## src/rtl/div_issue_ctrl.sv

```systemverilog
// ---------------------------------------------------------------------------
// div_issue_ctrl
//   Execute-stage initiator for the iterative divider. Accepts a
//   DIV/DIVU/REM/REMU from the ex stage, latches its operands, holds the
//   divider start/operand interface for the whole operation, stalls the
//   pipeline while the divide runs and writes the result back. Handles
//   flush cancellation, divide-unit timeout and x0 destination suppression.
//
//   state  | meaning
//   -------+------------------------------------------------------------
//   IDLE   | waiting for a divide request (only state that accepts one)
//   BUSY   | divider running; start held, pipeline stalled, timeout armed
//   DONE   | one-cycle register-file write of the latched result
//
// Ports
//   clk, rst_n          clock, synchronous active-low reset
//   inst_valid_i        ex-stage instruction valid
//   is_div_i            instruction is DIV/DIVU/REM/REMU
//   funct3_i            divide op code
//   rs1_data_i          dividend
//   rs2_data_i          divisor
//   rd_addr_i           destination register
//   flush_i             pipeline flush
//   div_result_i        divider result
//   div_ready_i         divider done pulse
//   div_busy_i          divider busy
//   div_start_o         divider start, held through the operation
//   div_dividend_o      dividend to divider (0 outside BUSY)
//   div_divisor_o       divisor to divider (0 outside BUSY)
//   div_op_o            op to divider (0 outside BUSY)
//   hold_o              pipeline stall request
//   wb_we_o             register write enable
//   wb_addr_o           register write address
//   wb_data_o           register write data (0 when wb_we_o is low)
//   err_o               one-cycle timeout abort pulse
// ---------------------------------------------------------------------------
module div_issue_ctrl #(
  parameter int TIMEOUT_CYCLES = 40,
  parameter int CNT_WIDTH      = 6
) (
  input  logic        clk,
  input  logic        rst_n,
  input  logic        inst_valid_i,
  input  logic        is_div_i,
  input  logic [2:0]  funct3_i,
  input  logic [31:0] rs1_data_i,
  input  logic [31:0] rs2_data_i,
  input  logic [4:0]  rd_addr_i,
  input  logic        flush_i,
  input  logic [31:0] div_result_i,
  input  logic        div_ready_i,
  input  logic        div_busy_i,
  output logic        div_start_o,
  output logic [31:0] div_dividend_o,
  output logic [31:0] div_divisor_o,
  output logic [2:0]  div_op_o,
  output logic        hold_o,
  output logic        wb_we_o,
  output logic [4:0]  wb_addr_o,
  output logic [31:0] wb_data_o,
  output logic        err_o
);

  localparam logic [1:0] S_IDLE = 2'd0;
  localparam logic [1:0] S_BUSY = 2'd1;
  localparam logic [1:0] S_DONE = 2'd2;

  localparam logic [CNT_WIDTH-1:0] CNT_LAST = CNT_WIDTH'(TIMEOUT_CYCLES - 1);

  logic [1:0]           state_q;
  logic [31:0]          rs1_q;
  logic [31:0]          rs2_q;
  logic [2:0]           op_q;
  logic [4:0]           rd_q;
  logic [CNT_WIDTH-1:0] cnt_q;
  logic                 wb_we_q;
  logic [31:0]          wb_data_q;
  logic                 err_q;

  logic req;
  logic in_idle;
  logic in_busy;

  assign req = inst_valid_i & is_div_i & ~flush_i;

  // Combinational outputs are gated by rst_n so start/hold drop in the
  // reset cycle itself, not one cycle later.
  assign in_idle = rst_n & (state_q == S_IDLE);
  assign in_busy = rst_n & (state_q == S_BUSY);

  // Start drops in the ready cycle so the divider does not re-sample.
  assign div_start_o    = in_busy & ~div_ready_i & ~flush_i;
  assign div_dividend_o = in_busy ? rs1_q : 32'd0;
  assign div_divisor_o  = in_busy ? rs2_q : 32'd0;
  assign div_op_o       = in_busy ? op_q  : 3'd0;

  // A request stalls even when the divider is busy and nothing is latched.
  assign hold_o = (in_idle & req) | (in_busy & ~flush_i);

  assign wb_we_o   = wb_we_q;
  assign wb_data_o = wb_data_q;
  assign wb_addr_o = (state_q == S_DONE) ? rd_q : 5'd0;
  assign err_o     = err_q;

  always_ff @(posedge clk) begin
    if (!rst_n) begin
      state_q   <= S_IDLE;
      rs1_q     <= 32'd0;
      rs2_q     <= 32'd0;
      op_q      <= 3'd0;
      rd_q      <= 5'd0;
      cnt_q     <= '0;
      wb_we_q   <= 1'b0;
      wb_data_q <= 32'd0;
      err_q     <= 1'b0;
    end else begin
      err_q <= 1'b0;
      case (state_q)
        S_IDLE: begin
          if (req && !div_busy_i) begin
            rs1_q   <= rs1_data_i;
            rs2_q   <= rs2_data_i;
            op_q    <= funct3_i;
            rd_q    <= rd_addr_i;
            cnt_q   <= '0;
            state_q <= S_BUSY;
          end
        end
        S_BUSY: begin
          cnt_q <= cnt_q + 1'b1;
          if (flush_i) begin
            state_q <= S_IDLE;
          end else if (div_ready_i) begin
            // Write enable and data are registered here so they appear
            // during DONE; x0 destinations never raise the enable.
            wb_we_q   <= (rd_q != 5'd0);
            wb_data_q <= (rd_q != 5'd0) ? div_result_i : 32'd0;
            state_q   <= S_DONE;
          end else if (cnt_q == CNT_LAST) begin
            err_q   <= 1'b1;
            state_q <= S_IDLE;
          end
        end
        S_DONE: begin
          wb_we_q   <= 1'b0;
          wb_data_q <= 32'd0;
          state_q   <= S_IDLE;
        end
        default: begin
          state_q <= S_IDLE;
        end
      endcase
    end
  end

endmodule

```

## config.mk

```make
export PLATFORM = asap7
export DESIGN_NAME = div_issue_ctrl
export DESIGN_NICKNAME = d
export VERILOG_FILES = /design/src/rtl/div_issue_ctrl.sv
export SDC_FILE = /design/constraint.sdc
export NUM_CORES = 1
export LEC_CHECK = 0
export BUFFER_PORTS_ARGS = -buffer_cell BUFx2_ASAP7_75t_R
export CAP_MARGIN = 25
export CORE_AREA = 0.8 0.8 14.5 21.4
export CORNER = WC
export CTS_CLUSTER_DIAMETER = 50
export CTS_CLUSTER_SIZE = 28
export DETAILED_ROUTE_END_ITERATION = 7
export DIE_AREA = 0 0 15.3 22.2
export HOLD_SLACK_MARGIN = 10.0
export PLACE_DENSITY = 0.55
export SLEW_MARGIN = 25
export SYNTH_ARGS = -nofsm -noshare
export SYNTH_HDL_FRONTEND = slang
export SYNTH_SLANG_ARGS = --single-unit
```

## constraint.sdc

```tcl
# times in ps, capacitances in fF
create_clock -name clk -period 580 [get_ports clk]
set_input_delay 58 -clock clk [delete_from_list [all_inputs] [get_ports clk]]
set_output_delay 58 -clock clk [all_outputs]
set_load 5 [all_outputs]
```

==> results of run 1 <==
[synthesized netlist by cell type]
cell / instances / area, um^2
BUFx3: 41 / 3.59
AOI21x1: 1 / 0.117
AO22x1: 2 / 0.262
DFFHQNx1: 114 / 33.2
NOR2x1: 72 / 6.30
AO32x1: 34 / 3.97
OR5x1: 2 / 0.233
NAND2x1: 76 / 6.65
BUFx6f: 6 / 0.875
OA21x2: 2 / 0.204
XOR2x2: 1 / 0.160
INVx1: 45 / 1.97
OR4x1: 2 / 0.204
NOR3x1: 1 / 0.160
AND4x1: 3 / 0.306
BUFx2: 102 / 7.44
OA211x2: 74 / 8.63
AOI211x1: 1 / 0.175
OR3x1: 3 / 0.262
AO21x1: 5 / 0.437
AND5x1: 2 / 0.233
INVx2: 2 / 0.117
BUFx4f: 2 / 0.233
AND3x1: 5 / 0.437
AND2x2: 5 / 0.437
[area by class of cell]
type / count / area (um^2)
clock buffers: 28 / 4.78
clock inverters: 2 / 0.146
fillers: 1379 / 171
inverters: 47 / 2.08
multi-input cells: 291 / 29.2
flip-flops and latches: 114 / 33.2
well taps: 152 / 4.43
repair buffers: 478 / 35.7
[metrics by stage]
| step | power [mW] | instances |
|---|---|---|
| after floorplan | 0.222 | 603 |
| final | 0.445 | 1112 |
| after global routing | 0.461 | 1112 |
| after detailed placement | 0.228 | 834 |
| after CTS | 0.443 | 1039 |
| after global placement | 0.228 | 834 |
[registers in the layout, summed over array words and instances (netlist names)]
| signal | flops |
|---|---|
| rs1_q | 32 |
| state_q | 2 |
| rs2_q | 32 |
| err_o | 1 |
| cnt_q | 6 |
| rd_q | 5 |
| op_q | 3 |
| wb_we_o | 1 |
| wb_data_o | 32 |
[metal layers]
metal / GRT usage [%] / up-vias / share of wire, %
M7: 0 / - / 0
M6: 0 / 0 / 0
M5: 3.29 / 0 / 5.9
M4: 3.48 / 121 / 10
M3: 13.1 / 397 / 47
M2: 13.1 / 3301 / 37
M1: - / 2607 / -
[worst max-delay path by stage]
stage | from | to | slack, ps | cells after the start
after floorplan | state_q[1]$_SDFFE_PN0P_ | div_divisor_o[10] | 138 | 6
after global placement | state_q[0]$_SDFFE_PN0P_ | rs1_q[19]$_SDFFE_PN0P_ | 97 | 5
after detailed placement | state_q[1]$_SDFFE_PN0P_ | div_dividend_o[25] | 94 | 5
after CTS | state_q[1]$_SDFFE_PN0P_ | div_dividend_o[26] | 19 | 5
after global routing | state_q[0]$_SDFFE_PN0P_ | div_dividend_o[23] | 10 | 4
final | state_q[0]$_SDFFE_PN0P_ | div_dividend_o[25] | 38 | 4
[worst reg2reg max path, stage delays in order, from the launching register on]
cell and delay, ps:
DFFHQNx1 126, INVx2 36, AND4x1 77, AND3x1 46
BUFx2 87, AO32x1 79, BUFx2 31
[report_power, final]
group | switching (mW) | internal (mW)
registers | 0.00366 | 0.190
logic | 0.0166 | 0.0309
clock network | 0.0734 | 0.129
total | 0.0936 | 0.350
[timing repair]
| action | 4_1_cts | 5_1_grt |
|---|---|---|
| endpoints found under the setup margin | 61 | 6 |
| pin swaps | 0 | 0 |
| resized for setup | 1 | 0 |
| setup buffers | 1 | 1 |
| hold endpoints to repair | 106 | 39 |
| hold buffers | 174 | 70 |
[logic make-up (layout without fill, tap and decap cells)]
kind of cell,Yosys count,count (layout)
compound gates,119,119
xor+xnor,1,1
flops,114,114
simple gates,171,171
buf+inv,198,555
==> flow_metrics.tcl, run 1 <==
set metrics [dict create \
    n_antenna_cell 0 \
    die_area_um2 340 \
    cp-start-kind "flop" \
    io_buffers 218 \
    area_growth_pct 43.0 \
    hold_end "state_q[0]$_SDFFE_PN0P_" \
    dpl_worst_slack_ps 94.5 \
    whs_ps 19.2 \
    ant_nets 0 \
    critPathTopFamily "flip-flops" \
    dr_wl_m4_um 193 \
    place_hpwl_um 1240 \
    seq_area_frac_synth_pct 43.4 \
    synth_comb_area_leader "simple AND/OR/NAND/NOR gates" \
    drv_slew 0 \
    root_buffer "BUFx4" \
    dr_total_vias 6426 \
    rsz0062_at_grt "no" \
    rows 76 \
    drive_gt1_share_pct 61.8 \
    final_common_cell "BUFx2" \
    status "finished, final reports clean" \
    setup_ws_ps 38.3 \
    initialDrtViolationCount 148 \
    coreArea_um2 280 \
    placed_area_um2 86.0 \
    whs_path_depth 4 \
    die-width_um 15.3 \
    crit_required_ps 522 \
    grt_pass1_vias 5963 \
    max_freq_ghz 1.85 \
    syn_area_um2 76.6 \
    nets 1060 \
    drt-total-wl_um 1870 \
    drc 0 \
    power_density_nw_per_um2 4060 \
    synth_nets 714 \
    period_share_pct 93.4 \
    path_class "flop to primary output" \
    skew_ps 6.51 \
    initial_core_util_pct 27.3 \
    cap_violations 0 \
    numCtsBuffers 17 \
    most-common-layout-cells "472 x BUFx2, 114 x DFFHQNx1, 76 x NAND2x1" \
    rr_startpoint "state_q[0]$_SDFFE_PN0P_" \
    crit_fanout 18 \
    fin_tns_setup_ps 0 \
    numClockSinks 114 \
    synthCells 603 \
    cp-end-kind "primary output" \
    die_h_um 22.2 \
    reg2reg_depth 6 \
    track_usage_pct 6.68 \
    maxSlewHeadroom_pct 47.3 \
    grt_max_degree 119 \
    ir_drop_mv 1.33 \
    p_leak_nw 1510 \
    cts_tree "done" \
    regToRegEndpoint "wb_data_o[0]$_SDFFE_PN0P_" \
    ioPinCount 219 \
    critical_path.max_stage_delay_ps 126 \
    m2Wirelength_um 685 \
    r2r_slack_ps 80 \
    m3_wirelength_um 879 \
    ys_warn_count 1 \
    hold_violations 0 \
    worst_slew_pin_slew_ps 169 \
    clockBufferDepth 2 \
    viasPerCell 5.78 \
    routabilityCongestion 0.552 \
    post-route-min-period_ps 542 \
    synth-seq-cells 114 \
    clk_latency_ps 124 \
    clk_pin_slew_ps 20 \
    cts_max_level 4 \
    ys_types 25 \
    slowest_stage "DFFHQNx1" \
    path_buf_inv 2 \
    cp.arrival_ps 484 \
    avgSynthCellArea_um2 0.127 \
    hold_class "input pin to flop" \
    fin_util_pct 39.1 \
    path_cells "OR3x2 > BUFx5 > NOR2x1 > BUFx2" \
    grt_pass1_wl_um 2820 \
    synthSimpleGateAreaFrac_pct 19.9 \
    setup_viol 0 \
    synth_compound_area_share_pct 18.0 \
    synth-adder-area-share_pct 0 \
    grt_overflow 0 \
    dr.pass1.iters 4 \
    fin_area_um2 110 \
    hold_start "flush_i" \
    avgRoutedWirePerCell_um 1.68 \
    synth_xor_area_share_pct 0.209 \
]
Power figures use the tool's default switching activity.
==> inputs of run 2 (changes only) <==
- CORE_AREA: 0.8 0.8 14.5 21.4 -> 0.8 0.8 17.5 17.7
- DIE_AREA: 0 0 15.3 22.2 -> 0 0 18.3 18.5
==> run 2 against run 1 <==
Clock skew rose by 1.3 ps. Clock-buffer cell count is 8 lower. Highest routed layer unchanged. Register-to-register slack improved by 46 ps. Critical endpoint is now div_dividend_o[31].
==> flow_metrics.tcl, run 2 (synthesis results as in run 1) <==
set metrics [dict create \
    track_usage_pct 6.27 \
    initial_core_util_pct 27.4 \
    fin_cells 1052 \
    cp.arrival_ps 513 \
    die_area_um2 339 \
    power_density_nw_per_um2 4340 \
    crit_fanout 44 \
    routabilityCongestion 0.526 \
    cts_tree "done" \
    final_common_cell "BUFx2" \
    fin_util_pct 38.1 \
    worst_slew_pin_slew_ps 207 \
    rows 62 \
    ioPinCount 219 \
    setup_viol 0 \
    viasPerCell 5.91 \
    crit_required_ps 522 \
    clk_latency_ps 121 \
    cts_max_level 4 \
    rr_startpoint "state_q[1]$_SDFFE_PN0P_" \
    root_buffer "BUFx4" \
    whs_path_depth 4 \
    grt_overflow 0 \
    hold_class "input pin to flop" \
    nets 1026 \
    maxSlewHeadroom_pct 35.3 \
    drt-total-wl_um 1770 \
    grt_max_degree 60 \
    grt_pass1_wl_um 2780 \
    power.total_uw 462 \
    initialDrtViolationCount 144 \
    path_class "flop to primary output" \
    reg2reg_depth 6 \
    grt_pass1_vias 5884 \
    hold_start "flush_i" \
    cp-end-kind "primary output" \
    drive_gt1_share_pct 60.3 \
    clk_pin_slew_ps 22 \
    dp.cells 806 \
    avgRoutedWirePerCell_um 1.68 \
    skew_ps 7.83 \
    hold_violations 0 \
    worstSetupStartpoint "state_q[1]$_SDFFE_PN0P_" \
    area_growth_pct 38.9 \
    place_hpwl_um 1170 \
    clockBufferDepth 2 \
    cp-start-kind "flop" \
    post-cts-setup-buffers 0 \
    numClockSinks 114 \
    io_buffers 218 \
    n_antenna_cell 0 \
    cap_violations 0 \
    post-route-min-period_ps 571 \
    dr_total_vias 6217 \
    coreArea_um2 279 \
    max_freq_ghz 1.75 \
    status "finished, final reports clean" \
    drc 0 \
    most-common-layout-cells "438 x BUFx2, 114 x DFFHQNx1, 76 x NAND2x1" \
    numCtsBuffers 17 \
    die-width_um 18.3 \
    p_leak_nw 1450 \
    dr.pass1.iters 4 \
    ir_drop_mv 1.72 \
    die_h_um 18.5 \
    ant_nets 0 \
    drv_slew 0 \
    period_share_pct 98.4 \
]
[run 2: power by group]
group	internal (mW)	switching, mW
logic	0.0296	0.0162
registers	0.190	0.00357
clock network	0.132	0.0885
total	0.352	0.108
[run 2: critical path: stages (launching register included)]
cell and delay (ps):
DFFHQNx1 104, INVx2 46, OR3x1 41, BUFx6f 59, NOR2x1 45, BUFx2 54
[run 2: final cells by class]
cell class	count	area [um^2]
fillers	1312	173
flip-flops and latches	114	33.2
repair buffers	444	32.7
multi-input cells	291	29.2
clock buffers	20	4.32
well taps	124	3.62
inverters	47	2.08
clock inverters	12	1.34
[run 2: what timing repair did]
action	CTS	global route
endpoints found under the setup margin	0	9
hold buffers	168	46
hold endpoints to repair	112	26
gates resized for setup	0	1
[run 2: routing by layer]
layer	wire length (um)	vias up	global-route usage (%)
M7	0	-	0
M1	-	2541	-
M3	797	425	11.3
M4	214	111	3.56
M2	686	3140	13.9
M6	0	0	0
M5	72	0	2.24
[run 2: path summary, 6_finish.rpt]
| kind | endpoint | slack [ps] |
|---|---|---|
| worst min register to register | wb_data_o[7]$_SDFFE_PN0P_ | 99 |
| worst min-delay path | state_q[0]$_SDFFE_PN0P_ | 15 |
| worst max-delay path | div_dividend_o[31] | 9 |
| worst max register to register | rs2_q[28]$_SDFFE_PN0P_ | 126 |
[run 2: per-stage QoR]
stage               cell area, um^2  setup TNS, ps  hold slack [ps]  worst slack, ps
floorplan                      76.6              0             68.1              138
global placement               85.2              0             94.5              137
detailed placement             85.2              0             94.9              130
CTS                             103              0            -17.0             13.2
global route                    106           -221             10.1            -21.1
finish                          106              0             15.0             9.48
==> inputs of run 3 (changes only) <==
- CTS_BUF_LIST: unset -> BUFx4_ASAP7_75t_R
==> run 3 against run 2 <==
Sequential share of layout area increased by 2.3 points. Clock power decreased by 38%. Clock skew grew 0.080 ps. Sequential cell count did not move. Setup slack improved by 19 ps. Largest cell class unchanged. Largest power group is now sequential cells.
==> flow_metrics.tcl, run 3 (synthesis results as in run 1) <==
set metrics [dict create \
    multi_input_area_um2 29.2 \
    numCtsBuffers 17 \
    initial_core_util_pct 27.4 \
    power.total_uw 369 \
    cp-start-kind "flop" \
    skew_ps 7.91 \
    grt_max_degree 60 \
    max_freq_ghz 1.81 \
    area_growth_pct 29.2 \
    routabilityCongestion 0.526 \
    most-common-layout-cells "367 x BUFx2, 114 x DFFHQNx1, 76 x NAND2x1" \
    grt_overflow 0 \
    grt_pass1_wl_um 2750 \
    n_antenna_cell 0 \
    cp-end-kind "primary output" \
    crit_required_ps 522 \
    ioPinCount 219 \
    initialDrtViolationCount 160 \
    numClockSinks 114 \
    power_density_nw_per_um2 3730 \
    worst_slew_pin_slew_ps 203 \
    dr.pass1.iters 5 \
    fin_util_pct 35.5 \
    clockBufferDepth 2 \
    drc 0 \
    fin_tns_setup_ps 0 \
    track_usage_pct 6.21 \
    maxSlewHeadroom_pct 36.5 \
    cp.arrival_ps 494 \
    die_h_um 18.5 \
    hold_violations 0 \
    ir_drop_mv 1.31 \
    cap_violations 0 \
    dr_total_vias 5902 \
    p_leak_nw 1320 \
    clk_pin_slew_ps 38 \
    drive_gt1_share_pct 57.1 \
    regArea_um2 33.2 \
    drt-total-wl_um 1720 \
    post-route-min-period_ps 552 \
    hold_class "input pin to flop" \
    path_class "flop to primary output" \
    io_buffers 218 \
    n_fill_cell 1311 \
    ant_nets 0 \
    cts-resized-gates 0 \
    final_common_cell "BUFx2" \
    period_share_pct 95.2 \
    grt_pass1_vias 5786 \
    rows 62 \
    die_area_um2 339 \
    setup_viol 0 \
    root_buffer "BUFx4" \
    cts_tree "done" \
    coreArea_um2 279 \
    rsz0062_at_grt "no" \
    drv_slew 0 \
    status "finished, final reports clean" \
    die-width_um 18.3 \
    crit_fanout 44 \
    viasPerCell 6.01 \
    avgRoutedWirePerCell_um 1.75 \
    cts_max_level 4 \
    nets 956 \
    place_hpwl_um 1170 \
    clk_latency_ps 108 \
]
[run 3: cell types whose count changed in the layout (fill, tap and decap cells not counted), sizes merged]
| cell | before | now |
|---|---|---|
| INV | 58 | 60 |
| BUF | 464 | 392 |
[run 3: worst paths after layout]
check / startpoint / to / slack (ps) / depth (start not counted)
setup reg to reg: state_q[1]$_SDFFE_PN0P_ / rs2_q[28]$_SDFFE_PN0P_ / 122 / 6
hold / removal: rs1_data_i[19] / rs1_q[19]$_SDFFE_PN0P_ / 21 / 3
hold reg to reg: wb_data_o[7]$_SDFFE_PN0P_ / wb_data_o[7]$_SDFFE_PN0P_ / 99 / 2
setup / recovery: state_q[1]$_SDFFE_PN0P_ / div_divisor_o[29] / 28 / 5
[run 3: critical path, cell delays in order (launching register included)]
cell and delay, ps:
DFFHQNx1 109, INVx2 46, OR3x1 42, BUFx6f 61, NOR2x1 38, BUFx2 51
[run 3: stage by stage]
| step | hold WS (ps) | area (um^2) | std cells | setup slack (ps) |
|---|---|---|---|---|
| after floorplan | 68.1 | 76.6 | 603 | 138 |
| after global placement | 94.5 | 85.2 | 806 | 137 |
| after detailed placement | 94.9 | 85.2 | 806 | 130 |
| after CTS | 14.3 | 98.8 | 979 | 21.1 |
| after global routing | 10.4 | 99.0 | 982 | 3.32 |
| final | 20.5 | 99.0 | 982 | 28.0 |
[run 3: where the power goes]
part           internal, mW  leakage [nW]  switching [mW]  total (mW)
Clock                0.0543          51.4          0.0818       0.136
Combinational        0.0250           979          0.0147      0.0407
Sequential            0.188           292         0.00356       0.192
Total                 0.268          1320           0.100       0.369
[run 3: layer usage]
layer	track usage [%]	wire, um
M7	0	0
M6	0	0
M5	2.22	79
M4	3.46	195
M3	11.1	752
M2	13.9	688
[run 3: cell type report]
| type | instances | area share (%) |
|---|---|---|
| clock buffer | 18 | 1.85 |
| clock inverter | 14 | 1.53 |
| inverter | 47 | 2.11 |
| multi-input combinational | 291 | 29.5 |
| sequential | 114 | 33.6 |
| tap | 124 | 3.65 |
| timing repair buffer | 374 | 27.8 |
[run 3: repair_timing]
item,4_1_cts,5_1_grt
hold buffers,141,3
setup buffers,0,0
hold endpoints to repair,111,3
